==> src/rtl/dmem_arbiter.sv <==
// Shares the single-port data memory between the CPU (port 0) and a debug/loader master (port 1).
// Tie policy: fixed priority to port 0 by default; round-robin when DMEM_ARB_RR_EN is defined.
module dmem_arbiter #(
  parameter int ADDR_W = 7,
  parameter int DATA_W = 16
) (
  input  logic              clk,
  input  logic              rst,
  input  logic              req0,
  input  logic              we0,
  input  logic [ADDR_W-1:0] addr0,
  input  logic [DATA_W-1:0] wdata0,
  input  logic              req1,
  input  logic              we1,
  input  logic [ADDR_W-1:0] addr1,
  input  logic [DATA_W-1:0] wdata1,
  output logic              gnt0,
  output logic              gnt1,
  output logic              rvalid0,
  output logic              rvalid1,
  output logic [DATA_W-1:0] rdata0,
  output logic [DATA_W-1:0] rdata1,
  output logic [ADDR_W-1:0] mem_addr,
  output logic [DATA_W-1:0] mem_wdata,
  output logic              mem_we,
  output logic              mem_re,
  input  logic [DATA_W-1:0] mem_rdata
);

  typedef enum logic [1:0] {IDLE, GNT0, GNT1} state_t;

  state_t state;
  state_t state_nxt;
  logic   last;
  logic   tie_to_1;

`ifdef DMEM_ARB_RR_EN
  // Round-robin: on a tie the port that was not granted most recently wins.
  assign tie_to_1 = ~last;
`else
  // Fixed priority: port 0 always wins; last is still tracked for observability.
  assign tie_to_1 = last & 1'b0;
`endif

  always_comb begin
    state_nxt = IDLE;
    if (req0 && req1) begin
      state_nxt = tie_to_1 ? GNT1 : GNT0;
    end else if (req0) begin
      state_nxt = GNT0;
    end else if (req1) begin
      state_nxt = GNT1;
    end
  end

  always_ff @(posedge clk or negedge rst) begin
    if (!rst) begin
      state <= IDLE;
      gnt0  <= 1'b0;
      gnt1  <= 1'b0;
      last  <= 1'b1;
    end else begin
      state <= state_nxt;
      gnt0  <= (state_nxt == GNT0);
      gnt1  <= (state_nxt == GNT1);
      if (state_nxt == GNT0) begin
        last <= 1'b0;
      end else if (state_nxt == GNT1) begin
        last <= 1'b1;
      end
    end
  end

  // A request dropped during its own grant cycle produces no memory strobe.
  always_comb begin
    mem_addr  = '0;
    mem_wdata = '0;
    mem_we    = 1'b0;
    mem_re    = 1'b0;
    case (state)
      GNT0: begin
        mem_addr  = addr0;
        mem_wdata = wdata0;
        mem_we    = req0 & we0;
        mem_re    = req0 & ~we0;
      end
      GNT1: begin
        mem_addr  = addr1;
        mem_wdata = wdata1;
        mem_we    = req1 & we1;
        mem_re    = req1 & ~we1;
      end
      default: begin
        mem_addr  = '0;
        mem_wdata = '0;
        mem_we    = 1'b0;
        mem_re    = 1'b0;
      end
    endcase
  end

  always_ff @(posedge clk or negedge rst) begin
    if (!rst) begin
      rvalid0 <= 1'b0;
      rvalid1 <= 1'b0;
      rdata0  <= '0;
      rdata1  <= '0;
    end else begin
      rvalid0 <= (state == GNT0) && mem_re;
      rvalid1 <= (state == GNT1) && mem_re;
      if ((state == GNT0) && mem_re) begin
        rdata0 <= mem_rdata;
      end
      if ((state == GNT1) && mem_re) begin
        rdata1 <= mem_rdata;
      end
    end
  end

endmodule

==> config.mk <==
export PLATFORM = asap7
export DESIGN_NAME = dmem_arbiter
export DESIGN_NICKNAME = d
export VERILOG_FILES = /design/src/rtl/dmem_arbiter.sv
export SDC_FILE = /design/constraint.sdc
export NUM_CORES = 1
export LEC_CHECK = 0
export BUFFER_PORTS_ARGS = -buffer_cell BUFx2_ASAP7_75t_R
export CAP_MARGIN = 10
export CORE_ASPECT_RATIO = 1.75
export CORE_UTILIZATION = 48
export CORNER = TC
export DETAILED_ROUTE_END_ITERATION = 16
export PLACE_DENSITY = 0.87
export SLEW_MARGIN = 0
export SYNTH_ARGS = -nofsm -noshare
export SYNTH_HDL_FRONTEND = slang
export SYNTH_SLANG_ARGS = --single-unit
==> constraint.sdc <==
# times in ps, capacitances in fF
create_clock -name clk -period 620 [get_ports clk]
set_clock_uncertainty 20 [all_clocks]
set_input_delay 62 -clock clk [delete_from_list [all_inputs] [get_ports clk]]
set_output_delay 62 -clock clk [all_outputs]
set_load 2 [all_outputs]
==> asap7_excerpts/config.mk <==
# From asap7/config.mk (excerpt)
# A value set with ?= is a default, which the design's own settings replace.
export DONT_USE_CELLS          = *x1p*_ASAP7* *xp*_ASAP7*
export DONT_USE_CELLS          += SDF* ICG*
export PLACE_DENSITY ?= 0.60
export MIN_ROUTING_LAYER       ?= M2
export MIN_CLK_ROUTING_LAYER   ?= M4
export MAX_ROUTING_LAYER       ?= M7
==> asap7_excerpts/tech.lef <==
# From asap7/lef/asap7_tech_1x_201209.lef (excerpt)
LAYER M1
  TYPE ROUTING ;
  DIRECTION VERTICAL ;
  PITCH 0.036 ;
  WIDTH 0.018 ;
END M1
LAYER M2
  TYPE ROUTING ;
  DIRECTION HORIZONTAL ;
  WIDTH 0.018 ;
  PITCH 0.045 0.036 ;
END M2
LAYER M3
  TYPE ROUTING ;
  DIRECTION VERTICAL ;
  PITCH 0.036 ;
  WIDTH 0.018 ;
END M3
LAYER M4
  TYPE ROUTING ;
  DIRECTION HORIZONTAL ;
  PITCH 0.048 ;
  WIDTH 0.024 ;
END M4
LAYER M5
  TYPE ROUTING ;
  DIRECTION VERTICAL ;
  PITCH 0.048 ;
  WIDTH 0.024 ;
END M5
LAYER M6
  TYPE ROUTING ;
  DIRECTION HORIZONTAL ;
  PITCH 0.064 ;
  WIDTH 0.032 ;
END M6
LAYER M7
  TYPE ROUTING ;
  DIRECTION VERTICAL ;
  PITCH 0.064 ;
  WIDTH 0.032 ;
  TYPE ROUTING ;
  DIRECTION VERTICAL ;
END M7
# From asap7/lef/asap7sc7p5t_28_R_1x_220121a.lef (excerpt)
SITE asap7sc7p5t
  CLASS CORE ;
  SIZE 0.054 BY 0.270 ;
END asap7sc7p5t
==> asap7_excerpts/setRC.tcl <==
# From asap7/setRC.tcl (excerpt)
# kohm/um and fF/um, for estimates until the routed wires are extracted.
set_layer_rc -layer M2 -resistance 4.62311E-02 -capacitance 1.84542E-01
set_layer_rc -layer M3 -resistance 3.63251E-02 -capacitance 1.53955E-01
set_layer_rc -layer M4 -resistance 2.03083E-02 -capacitance 1.89434E-01
set_layer_rc -layer M5 -resistance 1.93005E-02 -capacitance 1.71593E-01
set_layer_rc -layer M6 -resistance 1.18619E-02 -capacitance 1.76146E-01
set_layer_rc -layer M7 -resistance 1.25311E-02 -capacitance 1.47030E-01
set_wire_rc -signal -resistance 3.23151E-02 -capacitance 1.73323E-01
set_wire_rc -clock -resistance 5.13971E-02 -capacitance 1.44549E-01
==> asap7_excerpts/cells.lib <==
/* Parts of the Liberty data used for synthesis and timing (excerpt, values as in the source). It
   holds, for a selection of cell families, the type with the most instances after synthesis of the
   first run. It also covers part of the worst setup path after layout of the first run. Delay
   tables are given for some arcs of that path, cut to the rows and columns near its slews and
   loads. The other tables are samples, cut to their first index points. All files have the units
   and conditions of the first. Other cells, attributes and tables are omitted. */
/* asap7/lib/NLDM/asap7sc7p5t_AO_RVT_TT_nldm_211120.lib.gz */
library (asap7sc7p5t_AO_RVT_TT_nldm_211120) {
  delay_model : table_lookup;
  capacitive_load_unit (1,ff);
  leakage_power_unit : "1pW";
  time_unit : "1ps";
  voltage_unit : "1V";
  nom_temperature : 25;
  nom_voltage : 0.7;
  operating_conditions (PVT_0P7V_25C) {
    process : 1;
    temperature : 25;
    voltage : 0.7;
  }
  power_lut_template (power_template_7x7_x1) {
    variable_1 : input_transition_time;
    variable_2 : total_output_net_capacitance;
  }
  cell (AO21x1_ASAP7_75t_R) {
    area : 0.08748;
    leakage_power () {
      value : 121.333;
    }
    pin (Y) {
      direction : output;
      function : "(A1 * A2) + (B)";
      max_capacitance : 46.08;
      internal_power () {
        related_pin : "B";
        when : "(!A1 * !A2)";
        rise_power (power_template_7x7_x1) {
          index_1 ("5, 10, 20");
          index_2 ("0.72, 1.44, 2.88");
          values ( \
            "0.101072, 0.105126, 0.108445", \
            "0.096912, 0.100737, 0.104178", \
            "0.092836, 0.0960597, 0.100402" \
          );
        }
      }
    }
    pin (A1) {
      direction : input;
      capacitance : 0.556025;
    }
    pin (A2) {
      direction : input;
      capacitance : 0.57002;
    }
    pin (B) {
      direction : input;
      capacitance : 0.570737;
    }
  }
}
/* asap7/lib/NLDM/asap7sc7p5t_INVBUF_RVT_TT_nldm_220122.lib.gz */
library (asap7sc7p5t_INVBUF_RVT_TT_nldm_211120) {
  lu_table_template (delay_template_7x7_x1) {
    variable_1 : input_net_transition;
    variable_2 : total_output_net_capacitance;
  }
  cell (BUFx2_ASAP7_75t_R) {
    area : 0.0729;
    pin (Y) {
      direction : output;
      function : "A";
      max_capacitance : 92.16;
      timing () {
        related_pin : "A";
        timing_sense : positive_unate;
        timing_type : combinational;
        cell_fall (delay_template_7x7_x1) {
          index_1 ("5, 10, 20");
          index_2 ("1.44, 2.88");
          values ( \
            "18.469, 21.5177", \
            "20.1543, 23.2247", \
            "23.8343, 26.8191" \
          );
        }
      }
    }
    pin (A) {
      direction : input;
      capacitance : 0.534279;
    }
  }
  cell (INVx1_ASAP7_75t_R) {
    area : 0.04374;
    leakage_power () {
      value : 51.1588;
    }
    pin (Y) {
      direction : output;
      function : "!A";
      max_capacitance : 46.08;
    }
    pin (A) {
      direction : input;
      capacitance : 0.619928;
    }
  }
}
/* asap7/lib/NLDM/asap7sc7p5t_SEQ_RVT_TT_nldm_220123.lib */
library (asap7sc7p5t_SEQ_RVT_TT_nldm_220123) {
  lu_table_template (delay_template_7x7) {
    variable_1 : input_net_transition;
    variable_2 : total_output_net_capacitance;
  }
  power_lut_template (passive_power_template_7x1) {
    variable_1 : input_transition_time;
  }
  cell (DFFASRHQNx1_ASAP7_75t_R) {
    area : 0.37908;
    leakage_power () {
      value : 288.555;
    }
    pin (QN) {
      direction : output;
      function : "IQN";
      max_capacitance : 46.08;
      timing () {
        related_pin : "CLK";
        timing_sense : non_unate;
        timing_type : rising_edge;
        cell_rise (delay_template_7x7) {
          index_1 ("20, 40, 80");
          index_2 ("11.52, 23.04, 46.08");
          values ( \
            "108.496, 154.343, 245.679", \
            "114.05, 160.054, 251.087", \
            "121.97, 167.944, 259.157" \
          );
        }
      }
    }
    pin (CLK) {
      direction : input;
      capacitance : 0.462899;
      internal_power () {
        when : "(!D * !RESETN * !SETN * !QN)";
        rise_power (passive_power_template_7x1) {
          index_1 ("5, 10, 20");
          values ( \
            "0.267014, 0.264108, 0.259228" \
          );
        }
      }
    }
    pin (D) {
      direction : input;
      capacitance : 0.561679;
    }
    pin (RESETN) {
      direction : input;
      capacitance : 0.73979;
    }
    pin (SETN) {
      direction : input;
      capacitance : 1.07945;
    }
    ff (IQN,IQNN) {
      clear : "!SETN";
      clocked_on : "CLK";
      next_state : "!D";
      preset : "!RESETN";
    }
  }
}
/* asap7/lib/NLDM/asap7sc7p5t_SIMPLE_RVT_TT_nldm_211120.lib.gz */
library (asap7sc7p5t_SIMPLE_RVT_TT_nldm_211120) {
  lu_table_template (delay_template_7x7_x1) {
    variable_1 : input_net_transition;
    variable_2 : total_output_net_capacitance;
  }
  cell (NAND2x1_ASAP7_75t_R) {
    area : 0.08748;
    pin (Y) {
      direction : output;
      function : "(!A) + (!B)";
      max_capacitance : 46.08;
      timing () {
        related_pin : "B";
        timing_sense : negative_unate;
        timing_type : combinational;
        cell_fall (delay_template_7x7_x1) {
          index_1 ("20, 40, 80, 160");
          index_2 ("0.72, 1.44");
          values ( \
            "10.2158, 13.1088", \
            "12.9037, 16.8992", \
            "15.9811, 21.3879", \
            "19.2702, 26.6206" \
          );
        }
      }
    }
    pin (A) {
      direction : input;
      capacitance : 0.990183;
    }
    pin (B) {
      direction : input;
      capacitance : 0.990331;
    }
  }
  cell (NAND2x2_ASAP7_75t_R) {
    area : 0.1458;
    pin (Y) {
      direction : output;
      function : "(!A) + (!B)";
      max_capacitance : 92.16;
      timing () {
        related_pin : "B";
        timing_sense : negative_unate;
        timing_type : combinational;
        cell_rise (delay_template_7x7_x1) {
          index_1 ("40, 80, 160");
          index_2 ("5.76, 11.52, 23.04");
          values ( \
            "30.0821, 42.0118, 64.8345", \
            "40.9095, 56.0028, 79.8764", \
            "56.2274, 77.4247, 108.551" \
          );
        }
      }
    }
    pin (A) {
      direction : input;
      capacitance : 1.92205;
    }
    pin (B) {
      direction : input;
      capacitance : 2.03952;
    }
  }
  cell (NOR2x2_ASAP7_75t_R) {
    area : 0.1458;
    pin (Y) {
      direction : output;
      function : "(!A * !B)";
      max_capacitance : 92.16;
      timing () {
        related_pin : "A";
        timing_sense : negative_unate;
        timing_type : combinational;
        cell_fall (delay_template_7x7_x1) {
          index_1 ("80, 160");
          index_2 ("5.76, 11.52, 23.04, 46.08");
          values ( \
            "37.7358, 50.7992, 71.1425, 108.77", \
            "51.1371, 69.0059, 96.1744, 137.75" \
          );
        }
      }
    }
    pin (A) {
      direction : input;
      capacitance : 1.93079;
    }
    pin (B) {
      direction : input;
      capacitance : 2.05083;
    }
  }
}
### Word level (Yosys, flattened, before mapping)

Cells that the tools add are included.

* equal/unequal tests: 4
* muxes and demuxes: 7
* bitwise operators: 6
* reduce and logical (&&, ||, !) cells: 3

Operators with widths (count)
* $pmux 16 s2: 1
* $pmux 7 s2: 1
* $mux 2: 3
* $and 1x1->1: 4
* $eq 2x1->1 const B: 2
* $eq 2x2->1 const B: 2
* $pmux 1 s2: 2
* $logic_and 1x1->1: 3
* $not 1->1: 2

* register bits: 38
* input port bits: 68
* output and inout port bits: 61
* logic and storage cells: 27

### Longest topological paths before layout

Gate-level depths: netlist of the first run.

* depth in word-level cells: 4
* depth in mapped cells: 5
* depth with buffers taken out: 4

### Worst setup path before layout of the first run

OpenSTA, ideal clock, no wires.

* kind: register to output
* from: register, netlist name gnt1
* to: output port mem_addr[0]
* arrival time: 190.2 ps
* data required time: 538.0 ps
* path slack: 347.8 ps
* cell stages (with the launch flop): 5
* path buffers: 1
* cells stage by stage: DFFASRHQNx1 > INVx1 > AND2x2 > BUFx2 > AO22x1

RTL lines
* end: declaration: line 23 `output logic [ADDR_W-1:0] mem_addr,`

### Final worst setup path of the first run

* from: register state[0]
* to: output port mem_re

* word-level cells in the longest chain between the ends: 2
* elaborated cells between the ends (all ways): 3
* those cells by class: eq/ne: 2; mux: 1

Ends and longest elaborated chain
* start: declaration: line 32 `state_t state;`
* start signal: assignment: line 63 `state <= state_nxt;`
* $eq 2x2->1 / $eq 2x1->1 (equally long branches): line 80 `case (state)`
* $pmux 1 s2 (*): line 80
* end: declaration: line 26 `output logic mem_re,`

Every way passes the cells marked *; elsewhere a longest branch is shown, timed or not.

### The excerpt's cells in the synthesized netlist of the first run

Instances and area
* INVx1: count 38, area 1.662 um^2
* DFFASRHQNx1: count 36, area 13.647 um^2
* AO21x1: count 30, area 2.624 um^2
* BUFx2: count 9, area 0.656 um^2
* NAND2x2: count 1, area 0.146 um^2
* NOR2x2: count 1, area 0.146 um^2
* NAND2x1: count 1, area 0.087 um^2
* types not in the excerpt (13): count 72, area 7.946 um^2
* all cells: count 188, area 26.915 um^2

### Slew, load and delay along the final worst setup path of the first run

Extracted parasitics: loads include the wires, and delays are computed at the effective capacitance, not at the whole load.

* kind: register to output
* clock arrival at the launching flip-flop: 49.6 ps

Arcs
* DFFASRHQNx1: arc CLK -> QN, transitions rise -> rise, wire delay to the input 0.0 ps, slew at the input 28.5 ps, load 16.10 fF, arc delay 127.9 ps
* NOR2x2: arc A -> Y, transitions rise -> fall, wire delay to the input 1.2 ps, slew at the input 157.3 ps, load 12.66 fF, arc delay 70.5 ps
* NAND2x2: arc B -> Y, transitions fall -> rise, wire delay to the input 1.5 ps, slew at the input 81.7 ps, load 12.98 fF, arc delay 58.7 ps
* NAND2x1: arc B -> Y, transitions rise -> fall, wire delay to the input 2.3 ps, slew at the input 75.4 ps, load 0.74 fF, arc delay 15.7 ps
* BUFx2: arc A -> Y, transitions fall -> fall, wire delay to the input 0.1 ps, slew at the input 19.8 ps, load 2.52 fF, arc delay 25.8 ps

* arrival time: 353.7 ps
* data required time: 538.0 ps
* path slack: 184.3 ps

==> metrics.txt, run 1 <==
# TYPE chip_impl_metric gauge
chip_impl_metric{name="worst_slew_margin_rel",unit="%"} 50.8
chip_impl_metric{name="n_antenna_cell",unit=""} 0
chip_impl_metric{name="dpl.cell_count",unit=""} 410
chip_impl_info{name="startpoint_type",value="register"} 1
chip_impl_metric{name="synth_warnings",unit=""} 1
chip_impl_metric{name="path_max_fanout",unit=""} 18
chip_impl_metric{name="worst_ep_arrival_time",unit="ps"} 354
chip_impl_metric{name="critical_path_required",unit="ps"} 538
chip_impl_metric{name="report.final.hold_viol_count",unit=""} 0
chip_impl_metric{name="per_cell_routed_wire_length",unit="um"} 1.66
chip_impl_metric{name="start_util",unit="%"} 49.3
chip_impl_info{name="crit_type",value="register to primary output"} 1
chip_impl_metric{name="synth.cell_area",unit="um^2"} 26.9
chip_impl_metric{name="vias_per_cell",unit=""} 5.85
chip_impl_info{name="worst_path_dominant_cell_family",value="simple AND/OR/NAND/NOR gates"} 1
chip_impl_metric{name="postCtsSetupBuffers",unit=""} 0
chip_impl_metric{name="starting_drc_count_in_detailed_routing",unit=""} 13
chip_impl_metric{name="route.antenna.remaining_nets",unit=""} 0
chip_impl_metric{name="power.internal",unit="uW"} 119
chip_impl_metric{name="p_comb_share",unit="%"} 37.0
chip_impl_metric{name="drc",unit=""} 0
chip_impl_metric{name="synth.yosys.seq_area_share",unit="%"} 50.7
chip_impl_metric{name="postPlaceCellArea",unit="um^2"} 38.8
chip_impl_info{name="tritoncts_clock_tree",value="done"} 1
chip_impl_metric{name="routed_wirelength",unit="um"} 694
chip_impl_info{name="worstPathCellList",value="NOR2x2 > NAND2x2 > NAND2x1 > BUFx2"} 1
chip_impl_metric{name="firstDrtPassIters",unit=""} 2
chip_impl_metric{name="slew_worst_pin",unit="ps"} 157
chip_impl_metric{name="postLayoutCoreUtil",unit="%"} 72.4
chip_impl_metric{name="finalWeightedCongestion",unit=""} 0.511
chip_impl_metric{name="grt_start_max_net_pins",unit=""} 37
chip_impl_metric{name="die_area",unit="um^2"} 91.2
chip_impl_metric{name="power_leakage",unit="uW"} 0.0255
chip_impl_metric{name="timing_max_transition_violations_final",unit=""} 0
chip_impl_metric{name="core-area",unit="um^2"} 54.6
chip_impl_info{name="critical_path.slowest_cell",value="DFFASRHQNx1"} 1
chip_impl_info{name="worst_setup_path_end_kind",value="primary output"} 1
chip_impl_metric{name="post-dp-hpwl",unit="um"} 588
chip_impl_metric{name="clkSinkCount",unit=""} 36
chip_impl_metric{name="synthDistinctLibCells",unit=""} 20
chip_impl_info{name="run_status",value="finished, final reports clean"} 1
chip_impl_metric{name="grt_pass1_vias",unit=""} 2262
chip_impl_metric{name="synth_cells",unit=""} 188
chip_impl_metric{name="ctsLongestPathBuffers",unit=""} 2
chip_impl_metric{name="ctsResizeCount",unit=""} 0
chip_impl_metric{name="post-layout-total-power",unit="uW"} 178
chip_impl_metric{name="setup-tns-final",unit="ps"} 0
chip_impl_info{name="layout.cells.most_common_list",value="BUFx2, INVx1, DFFASRHQNx1, TIEHIx1, AO21x1"} 1
chip_impl_metric{name="std_cell_rows",unit=""} 36
chip_impl_metric{name="critPathMaxStageDelay",unit="ps"} 128
chip_impl_metric{name="postLayoutCellArea",unit="um^2"} 39.5
chip_impl_metric{name="die_width",unit="um"} 7.66
chip_impl_info{name="unrepaired_setup_endpoints_after_global_routing",value="false"} 1
chip_impl_metric{name="clkLatencyLatePin",unit="ps"} 52
chip_impl_metric{name="areaGrowthSynthToFinish",unit="%"} 46.8
chip_impl_metric{name="netSwitchingFraction",unit="%"} 33.4
chip_impl_metric{name="global_route.usage.total",unit="%"} 9.23
chip_impl_metric{name="tritoncts_buffers",unit=""} 5
chip_impl_metric{name="pin_count",unit=""} 129
chip_impl_metric{name="power.share.sequential",unit="%"} 42.0
chip_impl_metric{name="clk_pin_slew",unit="ps"} 28
chip_impl_info{name="layout.cells.most_common",value="BUFx2"} 1
chip_impl_metric{name="p_per_area",unit="nW/um^2"} 4520
chip_impl_metric{name="finalNetCount",unit=""} 414
chip_impl_info{name="cts-root-buf",value="BUFx2"} 1
chip_impl_metric{name="layout-drive-gt1-share",unit="%"} 42.7
chip_impl_metric{name="timing.final.crit_period",unit="ps"} 436
chip_impl_metric{name="number_of_buffer_and_inverter_stages_on_the_critical_path",unit=""} 1
chip_impl_metric{name="grt_pass1_wl",unit="mm"} 1.08
chip_impl_metric{name="p_clk_share",unit="%"} 20.9
chip_impl_metric{name="overflow",unit=""} 0
chip_impl_metric{name="io_buffer_count",unit=""} 128
chip_impl_metric{name="post-route-period-util",unit="%"} 70.3
chip_impl_metric{name="die_height",unit="um"} 11.9
chip_impl_metric{name="ctsHoldBuffers",unit=""} 1
chip_impl_metric{name="total_switching_power",unit="uW"} 59.6
chip_impl_metric{name="maxCapViolCount",unit=""} 0
chip_impl_metric{name="vias",unit=""} 2452
chip_impl_info{name="hold_class",value="input pin to register"} 1
chip_impl_metric{name="ir_drop",unit="mV"} 2.49
chip_impl_metric{name="timing.fmax",unit="MHz"} 2300
chip_impl_metric{name="htree_levels",unit=""} 2
chip_impl_metric{name="synth.avg_cell_area",unit="um^2"} 0.143
chip_impl_metric{name="count_of_endpoints_failing_setup_in_the_final_report",unit=""} 0
chip_impl_metric{name="fin_cells",unit=""} 419
chip_impl_metric{name="postSynthRegisterBits",unit=""} 36
-- cells by family after synthesis --
kind of cell	Yosys count	synth area share (%)
flip-flops	36	50.7
AND/OR/NAND/NOR	42	15.9
buffers and inverters	53	11.1
AO/OA/AOI/OAI	56	22.1
other	1	0.163
-- final cells by class --
cell class | count | area, um^2
Multi-Input combinational cell | 98 | 10.2
Clock buffer | 8 | 0.685
Tie cell | 36 | 1.57
Timing Repair Buffer | 129 | 9.40
Tap cell | 72 | 2.10
Sequential cell | 36 | 13.6
Inverter | 40 | 1.87
Fill cell | 307 | 15.1
-- stage by stage --
stage | hold WS [ps] | worst slack (ps)
finish | 10.8 | 184
global route | 5.69 | 169
CTS | 8.65 | 187
detailed placement | 50.0 | 248
global placement | 49.6 | 254
floorplan | 20.8 | 348
-- registers in the layout, summed over array words and instances, names as in the netlist --
name / count
state: 1
gnt1: 1
rvalid1: 1
rvalid0: 1
rdata1: 16
rdata0: 16
-- path summary, 6_finish.rpt --
| check | cells after the start | slack [ps] | from | to |
|---|---|---|---|---|
| setup reg to reg | 3 | 292 | state[0] | rdata0[7] |
| setup / recovery | 4 | 184 | state[0] | mem_re |
| hold reg to reg | 2 | 48 | rdata1[1] | rdata1[1] |
| min in group asynchronous | 1 | 12 | rst | rdata0[11] |
| max in group asynchronous | 1 | 535 | rst | state[0] |
| hold / removal | 2 | 11 | req0 | state[0] |
-- worst register-to-register path, stage delays in order (launching register included) --
cell         delay, ps
DFFASRHQNx1        128
NOR2x2              72
NAND2x2             60
AO21x1              32
-- synth_stat cells --
master,n,area [um^2]
INVx1,38,1.66
NOR2x2,1,0.146
AO21x1,30,2.62
BUFx3,2,0.175
NOR2x1,1,0.0875
AND5x1,13,1.52
AO22x1,23,3.02
OR4x2,1,0.117
BUFx6f,2,0.292
TIEHIx1,1,0.0437
AND3x1,18,1.57
OA21x2,3,0.306
INVx8,1,0.146
DFFASRHQNx1,36,13.6
NAND2x2,1,0.146
AND2x2,3,0.262
NAND2x1,1,0.0875
BUFx2,9,0.656
OR5x1,3,0.350
INVx2,1,0.0583
-- power by group through the flow --
stage	registers [uW]	logic [uW]	clock network, uW
final	75.0	66.1	37.3
after global routing	75.6	69.6	39.7
after CTS	75.1	66.5	37.6
after global placement	76.6	65.8	0
after detailed placement	76.9	66.2	0
after floorplan	75.8	38.0	0
-- metal layers --
layer	wire length, um	track usage (%)
M7	0	0
M6	0	0
M5	42	3.93
M4	137	4.23
M3	309	18.0
M2	204	19.3
Note: power is estimated with default switching activity, not from simulation.
==> inputs of run 2 (changes only) <==
--- a/config.mk
+++ b/config.mk
@@ -5,13 +5,14 @@
 export SDC_FILE = /design/constraint.sdc
 export NUM_CORES = 1
 export LEC_CHECK = 0
+export ABC_AREA = 1
 export BUFFER_PORTS_ARGS = -buffer_cell BUFx2_ASAP7_75t_R
 export CAP_MARGIN = 10
 export CORE_ASPECT_RATIO = 1.75
-export CORE_UTILIZATION = 48
+export CORE_UTILIZATION = 49
 export CORNER = TC
 export DETAILED_ROUTE_END_ITERATION = 16
-export PLACE_DENSITY = 0.87
+export PLACE_DENSITY = 0.83
 export SLEW_MARGIN = 0
 export SYNTH_ARGS = -nofsm -noshare
 export SYNTH_HDL_FRONTEND = slang
==> constraint.sdc (replaced) <==
# times in ps, capacitances in fF
create_clock -name clk -period 450 [get_ports clk]
set_clock_uncertainty 20 [all_clocks]
set_input_delay 45 -clock clk [delete_from_list [all_inputs] [get_ports clk]]
set_output_delay 45 -clock clk [all_outputs]
set_load 2 [all_outputs]
==> run 2 against run 1 <==
Effect of this change: critical path depth did not move; sequential power rose by 36%; largest cell class is now multi-input combinational cells; synthesized cell count rose by 45%; synthesized area rose by 34%; critical endpoint is now mem_wdata[7]; via count rose by 20%; worst setup slack got worse by 110 ps; register-to-register slack got worse by 170 ps.
==> metrics.txt, run 2 <==
# TYPE chip_impl_metric gauge
chip_impl_metric{name="die_width",unit="um"} 8.49
chip_impl_metric{name="slew_worst_pin",unit="ps"} 191
chip_impl_metric{name="route.layer.m2.wl",unit="um"} 257
chip_impl_metric{name="drc",unit=""} 0
chip_impl_info{name="worst_path_dominant_cell_family",value="flip-flops"} 1
chip_impl_info{name="worstPathCellList",value="INVx4 > NAND2x2 > OAI22x1 > BUFx2"} 1
chip_impl_metric{name="routed-wl-m4",unit="um"} 146
chip_impl_metric{name="ir_drop",unit="mV"} 1.83
chip_impl_metric{name="synth_warnings",unit=""} 1
chip_impl_metric{name="count_of_endpoints_failing_setup_in_the_final_report",unit=""} 0
chip_impl_metric{name="layout-drive-gt1-share",unit="%"} 36.6
chip_impl_metric{name="clk_pin_slew",unit="ps"} 22
chip_impl_info{name="tritoncts_clock_tree",value="done"} 1
chip_impl_metric{name="n_antenna_cell",unit=""} 0
chip_impl_metric{name="overflow",unit=""} 0
chip_impl_metric{name="worst_ep_arrival_time",unit="ps"} 310
chip_impl_info{name="layout.cells.most_common_list",value="BUFx2, INVx1, NAND2x1, DFFASRHQNx1, TIEHIx1"} 1
chip_impl_metric{name="io_buffer_count",unit=""} 128
chip_impl_metric{name="maxCapViolCount",unit=""} 0
chip_impl_metric{name="tritoncts_buffers",unit=""} 5
chip_impl_metric{name="p_per_area",unit="nW/um^2"} 5720
chip_impl_metric{name="critical_path_required",unit="ps"} 385
chip_impl_metric{name="postSynthRegisterBits",unit=""} 36
chip_impl_metric{name="filler_cell_count",unit=""} 408
chip_impl_info{name="synth.area.top_cells",value="DFFASRHQNx1, NAND3x1, INVx1"} 1
chip_impl_metric{name="route.antenna.remaining_nets",unit=""} 0
chip_impl_metric{name="synth-async-reset-ratio",unit="%"} 100
chip_impl_metric{name="routed_wirelength",unit="um"} 851
chip_impl_metric{name="synth.avg_cell_area",unit="um^2"} 0.132
chip_impl_info{name="netlist_top_cells_count",value="INVx1, NAND2x1, DFFASRHQNx1, NAND3x1, OAI21x1"} 1
chip_impl_metric{name="ctsLongestPathBuffers",unit=""} 2
chip_impl_info{name="postSynth.topFlopCell",value="DFFASRHQNx1"} 1
chip_impl_info{name="hold_class",value="input pin to register"} 1
chip_impl_metric{name="die_height",unit="um"} 13.4
chip_impl_info{name="largest_registers",value="rdata0: 16 flops, rdata1: 16 flops"} 1
chip_impl_metric{name="synth.cell_area",unit="um^2"} 36.1
chip_impl_metric{name="pin_count",unit=""} 129
chip_impl_metric{name="m3RoutedLength",unit="um"} 408
chip_impl_metric{name="synth_cells",unit=""} 273
chip_impl_metric{name="vias",unit=""} 2941
chip_impl_metric{name="grt_start_max_net_pins",unit=""} 37
chip_impl_metric{name="htree_levels",unit=""} 2
chip_impl_metric{name="seq_area",unit="um^2"} 13.6
chip_impl_metric{name="postCtsSetupBuffers",unit=""} 0
chip_impl_info{name="critical_path.slowest_cell",value="DFFASRHQNx1"} 1
chip_impl_metric{name="global_route.usage.total",unit="%"} 9.42
chip_impl_info{name="yosysTopAreaCell",value="DFFASRHQNx1"} 1
chip_impl_metric{name="report.final.hold_viol_count",unit=""} 0
chip_impl_metric{name="grt_pass1_vias",unit=""} 2776
chip_impl_metric{name="post-route-period-util",unit="%"} 83.3
chip_impl_metric{name="core-area",unit="um^2"} 71.1
chip_impl_metric{name="synth.yosys.seq_area_share",unit="%"} 37.8
chip_impl_metric{name="start_util",unit="%"} 50.8
chip_impl_metric{name="finalWeightedCongestion",unit=""} 0.550
chip_impl_info{name="most_frequently_used_cell_type_in_the_post_synthesis_netlist",value="INVx1"} 1
chip_impl_metric{name="std_cell_rows",unit=""} 41
chip_impl_info{name="crit_type",value="register to primary output"} 1
chip_impl_metric{name="path_max_fanout",unit=""} 32
chip_impl_metric{name="clkLatencyLatePin",unit="ps"} 56
chip_impl_metric{name="starting_drc_count_in_detailed_routing",unit=""} 89
chip_impl_metric{name="grt_pass1_wl",unit="mm"} 1.33
chip_impl_info{name="startpoint_type",value="register"} 1
chip_impl_metric{name="finalNetCount",unit=""} 519
chip_impl_metric{name="worst_slew_margin_rel",unit="%"} 40.3
chip_impl_metric{name="timing_max_transition_violations_final",unit=""} 0
chip_impl_metric{name="per_cell_routed_wire_length",unit="um"} 1.60
chip_impl_metric{name="areaGrowthSynthToFinish",unit="%"} 38.6
chip_impl_metric{name="die_area",unit="um^2"} 113
chip_impl_info{name="cts-root-buf",value="BUFx4"} 1
chip_impl_metric{name="vias_per_cell",unit=""} 5.52
chip_impl_metric{name="firstDrtPassIters",unit=""} 3
chip_impl_info{name="layout.cells.most_common",value="BUFx2"} 1
chip_impl_metric{name="synth.top_cell.area_share",unit="%"} 37.8
chip_impl_metric{name="power_leakage",unit="uW"} 0.0311
chip_impl_metric{name="post-dp-hpwl",unit="um"} 669
chip_impl_metric{name="clkSinkCount",unit=""} 36
chip_impl_info{name="run_status",value="finished, final reports clean"} 1
chip_impl_metric{name="timing.final.crit_period",unit="ps"} 375
chip_impl_metric{name="critPathMaxStageDelay",unit="ps"} 87
chip_impl_info{name="worst_setup_path_end_kind",value="primary output"} 1
chip_impl_info{name="unrepaired_setup_endpoints_after_global_routing",value="false"} 1
chip_impl_metric{name="setup-tns-final",unit="ps"} 0
chip_impl_metric{name="synthDistinctLibCells",unit=""} 15
chip_impl_metric{name="number_of_buffer_and_inverter_stages_on_the_critical_path",unit=""} 2
chip_impl_metric{name="post-layout-total-power",unit="uW"} 286
chip_impl_metric{name="multi_input_comb_area",unit="um^2"} 16.7
chip_impl_metric{name="timing.fmax",unit="MHz"} 2670
[run 2: cell count changes after synthesis, moves of 18 or more]
cell	previous run	this run
NAND3x1	0	32
INVx1	38	86
NAND2x1	1	39
AO22x1	23	0
AO21x1	30	0
AND3x1	18	0
OAI22x1	0	24
OAI21x1	0	32
[run 2: layout make-up]
class                      count  area share, %
multi-input combinational    134           33.4
sequential                    36           27.3
timing repair buffer         150           21.9
inverter                      88           7.87
tap                           82           4.78
tie                           36           3.15
clock buffer                   7           1.57
[run 2: path summary, 6_finish.rpt]
check                                start      endpoint  slack, ps  cells past startpoint
worst min-delay path                  req0          gnt1          2                      3
worst max-delay path              state[0]  mem_wdata[7]         75                      4
worst min register to register  rdata1[15]    rdata1[15]         46                      3
worst max register to register        gnt1     rdata1[8]        119                      5
max in group asynchronous              rst    rdata0[12]        362                      2
min in group asynchronous              rst     rdata1[2]          8                      2
[run 2: routing by layer]
metal / track usage (%) / vias up / share of wire, %
M7: 0 / - / 0
M6: 0 / 0 / 0
M3: 19.2 / 228 / 48
M2: 19.1 / 1523 / 30
M1: - / 1146 / -
M5: 3.81 / 0 / 4.6
M4: 4.30 / 44 / 17
[run 2: tightest hold or removal path: stages]
cell	delay, ps
BUFx2	13
BUFx2	22
NOR2x1	13
[run 2: power by group]
part           internal [uW]  switching (uW)  leakage, uW
clock                   31.6            29.8     0.000972
sequential              96.8            5.49      0.00596
combinational           48.6            73.9       0.0241
total                    177             109       0.0311
[run 2: cells by family after synthesis]
| family | share of synthesized area (%) |
|---|---|
| buffers and inverters | 15.7 |
| AND/OR/NAND/NOR | 26.3 |
| AO/OA/AOI/OAI | 20.0 |
| flip-flops | 37.8 |
| other | 0.121 |
[run 2: metrics by stage]
stage	std cells	hold slack, ps	cell area [um^2]	utilization, %	setup WS [ps]
after floorplan	308	3.84	37.6	-	199
after global routing	533	2.30	50.0	70.3	62.2
final	533	1.96	50.0	70.3	75.0
after CTS	533	1.55	50.0	70.3	73.4
after global placement	506	38.4	47.8	67.2	127
after detailed placement	506	38.4	47.8	67.2	123
[run 2: what timing repair did]
| item | in CTS | in global routing |
|---|---|---|
| resized for setup | 0 | 0 |
| endpoints found under the hold margin | 61 | 0 |
| hold buffers | 20 | 0 |
==> inputs of run 3 (changes only) <==
==> constraint.sdc (replaced) <==
# times in ps, capacitances in fF
create_clock -name clk -period 353 [get_ports clk]
set_clock_uncertainty 20 [all_clocks]
set_input_delay 35.3 -clock clk [delete_from_list [all_inputs] [get_ports clk]]
set_output_delay 35.3 -clock clk [all_outputs]
set_load 2 [all_outputs]
==> run 3 against run 2 <==
Effect of this change: the run now ends with negative hold slack unresolved; worst hold slack lost 2.2 ps; clock power grew 27%; sequential power grew 27%; critical path depth is the same; die area is the same.
==> metrics.txt, run 3 (synthesized netlist as in run 2, its figures left out) <==
# TYPE chip_impl_metric gauge
chip_impl_metric{name="clkSinkCount",unit=""} 36
chip_impl_metric{name="ctsLongestPathBuffers",unit=""} 2
chip_impl_info{name="layout.cells.most_common",value="BUFx2"} 1
chip_impl_metric{name="grt_pass1_wl",unit="mm"} 1.35
chip_impl_metric{name="r2r_cells",unit=""} 6
chip_impl_info{name="hold_class",value="input pin to async pin"} 1
chip_impl_metric{name="timing_max_transition_violations_final",unit=""} 0
chip_impl_metric{name="htree_levels",unit=""} 2
chip_impl_info{name="worstPathCellList",value="NAND2x2 > BUFx6f > OAI22x1 > BUFx2"} 1
chip_impl_info{name="startpoint_type",value="register"} 1
chip_impl_metric{name="pin_count",unit=""} 129
chip_impl_info{name="unrepaired_setup_endpoints_after_global_routing",value="false"} 1
chip_impl_metric{name="worst_ep_arrival_time",unit="ps"} 288
chip_impl_info{name="largest_registers",value="rdata0: 16 flops, rdata1: 16 flops"} 1
chip_impl_metric{name="grt_start_max_net_pins",unit=""} 37
chip_impl_metric{name="post-layout-total-power",unit="uW"} 367
chip_impl_metric{name="timing.fmax",unit="MHz"} 2920
chip_impl_metric{name="p_per_area",unit="nW/um^2"} 7210
chip_impl_metric{name="die_width",unit="um"} 8.49
chip_impl_metric{name="clkLatencyLatePin",unit="ps"} 55
chip_impl_metric{name="layout-drive-gt1-share",unit="%"} 37.7
chip_impl_metric{name="filler_cell_count",unit=""} 370
chip_impl_info{name="worst_setup_path_end_kind",value="primary output"} 1
chip_impl_metric{name="per_cell_routed_wire_length",unit="um"} 1.58
chip_impl_metric{name="vias",unit=""} 2967
chip_impl_metric{name="timing.final.crit_period",unit="ps"} 343
chip_impl_metric{name="worst_slew_margin_rel",unit="%"} 42.4
chip_impl_metric{name="power_leakage",unit="uW"} 0.0325
chip_impl_metric{name="post-route-period-util",unit="%"} 97.1
chip_impl_metric{name="slew_worst_pin",unit="ps"} 184
chip_impl_metric{name="vias_per_cell",unit=""} 5.48
chip_impl_metric{name="critical_path_required",unit="ps"} 298
chip_impl_info{name="crit_type",value="register to primary output"} 1
chip_impl_metric{name="overflow",unit=""} 0
chip_impl_metric{name="finalNetCount",unit=""} 527
chip_impl_metric{name="grt_pass1_vias",unit=""} 2966
chip_impl_metric{name="firstDrtPassIters",unit=""} 3
chip_impl_metric{name="ctsResizeCount",unit=""} 0
chip_impl_metric{name="clk_pin_slew",unit="ps"} 22
chip_impl_metric{name="io_buffer_count",unit=""} 128
chip_impl_metric{name="critPathMaxStageDelay",unit="ps"} 88
chip_impl_metric{name="core-area",unit="um^2"} 71.1
chip_impl_metric{name="count_of_endpoints_failing_setup_in_the_final_report",unit=""} 0
chip_impl_metric{name="areaGrowthSynthToFinish",unit="%"} 41.0
chip_impl_metric{name="report.final.hold_viol_count",unit=""} 1
chip_impl_info{name="failed_checks",value="negative hold slack"} 1
chip_impl_metric{name="hold-worst-slack",unit="ps"} -0.221
chip_impl_metric{name="place_ws",unit="ps"} 59.2
chip_impl_metric{name="die_height",unit="um"} 13.4
chip_impl_metric{name="route.antenna.remaining_nets",unit=""} 0
chip_impl_metric{name="n_antenna_cell",unit=""} 0
chip_impl_metric{name="starting_drc_count_in_detailed_routing",unit=""} 60
chip_impl_metric{name="die_area",unit="um^2"} 113
chip_impl_metric{name="ir_drop",unit="mV"} 2.49
chip_impl_metric{name="setup-tns-final",unit="ps"} 0
chip_impl_metric{name="post-dp-hpwl",unit="um"} 697
chip_impl_info{name="critical_path.slowest_cell",value="DFFASRHQNx1"} 1
chip_impl_metric{name="final_critical_path_setup_slack",unit="ps"} 10.1
chip_impl_metric{name="drc",unit=""} 0
chip_impl_metric{name="maxCapViolCount",unit=""} 0
chip_impl_metric{name="routed_wirelength",unit="um"} 856
chip_impl_metric{name="path_max_fanout",unit=""} 22
chip_impl_info{name="run_status",value="finished, violations left"} 1
chip_impl_metric{name="global_route.usage.total",unit="%"} 9.46
chip_impl_metric{name="start_util",unit="%"} 50.8
chip_impl_info{name="tritoncts_clock_tree",value="done"} 1
chip_impl_metric{name="finalWeightedCongestion",unit=""} 0.547
chip_impl_info{name="cts-root-buf",value="BUFx4"} 1
chip_impl_info{name="layout.cells.most_common_list",value="BUFx2, INVx1, NAND2x1, DFFASRHQNx1, TIEHIx1"} 1
chip_impl_metric{name="std_cell_rows",unit=""} 41
chip_impl_metric{name="tritoncts_buffers",unit=""} 5
[run 3: changes by cell type in the layout (fill, tap and decap cells not counted)]
| cell | before | now |
|---|---|---|
| BUFx3 | 2 | 7 |
| BUFx6f | 0 | 3 |
[run 3: worst paths after layout]
path                             from      endpoint  slack (ps)
max in group asynchronous         rst     rdata0[1]         277
max                          state[0]  mem_wdata[4]          10
max reg2reg                  state[0]     rdata0[1]          62
min                               rst     rdata0[3]        -0.2
min reg2reg                rdata0[11]    rdata0[11]          45
min in group clk                 req0      state[0]           2
[run 3: what timing repair did]
| item | in CTS | in global routing |
|---|---|---|
| hold buffers | 20 | 0 |
| setup endpoints to repair | 0 | 20 |
| endpoints found under the hold margin | 70 | 0 |
| setup buffers | 0 | 1 |
[run 3: stage by stage]
step	hold slack (ps)	utilization (%)	area (um^2)	cells
final	-0.221	71.6	50.9	541
after global routing	0.512	71.6	50.9	541
after CTS	1.94	71.4	50.8	540
after detailed placement	28.7	68.3	48.6	513
after global placement	28.5	68.3	48.6	513
after floorplan	-5.86	-	37.6	308
[run 3: layer usage]
layer | share of wire, % | vias up | routed length, um | global-route usage, %
M7 | 0 | - | 0 | 0
M1 | - | 1162 | - | -
M3 | 50 | 219 | 426 | 20.5
M6 | 0 | 0 | 0 | 0
M4 | 15 | 41 | 132 | 3.58
M2 | 30 | 1545 | 253 | 18.1
M5 | 4.9 | 0 | 42 | 3.92
[run 3: critical path, delay by kind of cell, from the launching register on]
kind            cells  cell delay (ps)
flops               1               88
compound gates      1               19
simple gates        1               49
buf+inv             2               69
[run 3: cell type report]
type / count / area, um^2 / area share (%)
inverter: 88 / 3.94 / 7.73
sequential: 36 / 13.6 / 26.8
multi-input combinational: 134 / 16.7 / 32.9
tap: 82 / 2.39 / 4.70
tie: 36 / 1.57 / 3.09
clock buffer: 7 / 0.787 / 1.55
timing repair buffer: 158 / 11.8 / 23.3
[run 3: power breakdown]
group	internal, uW	switching, uW
Clock	40.2	37.7
Sequential	123	6.95
Combinational	63.9	94.8
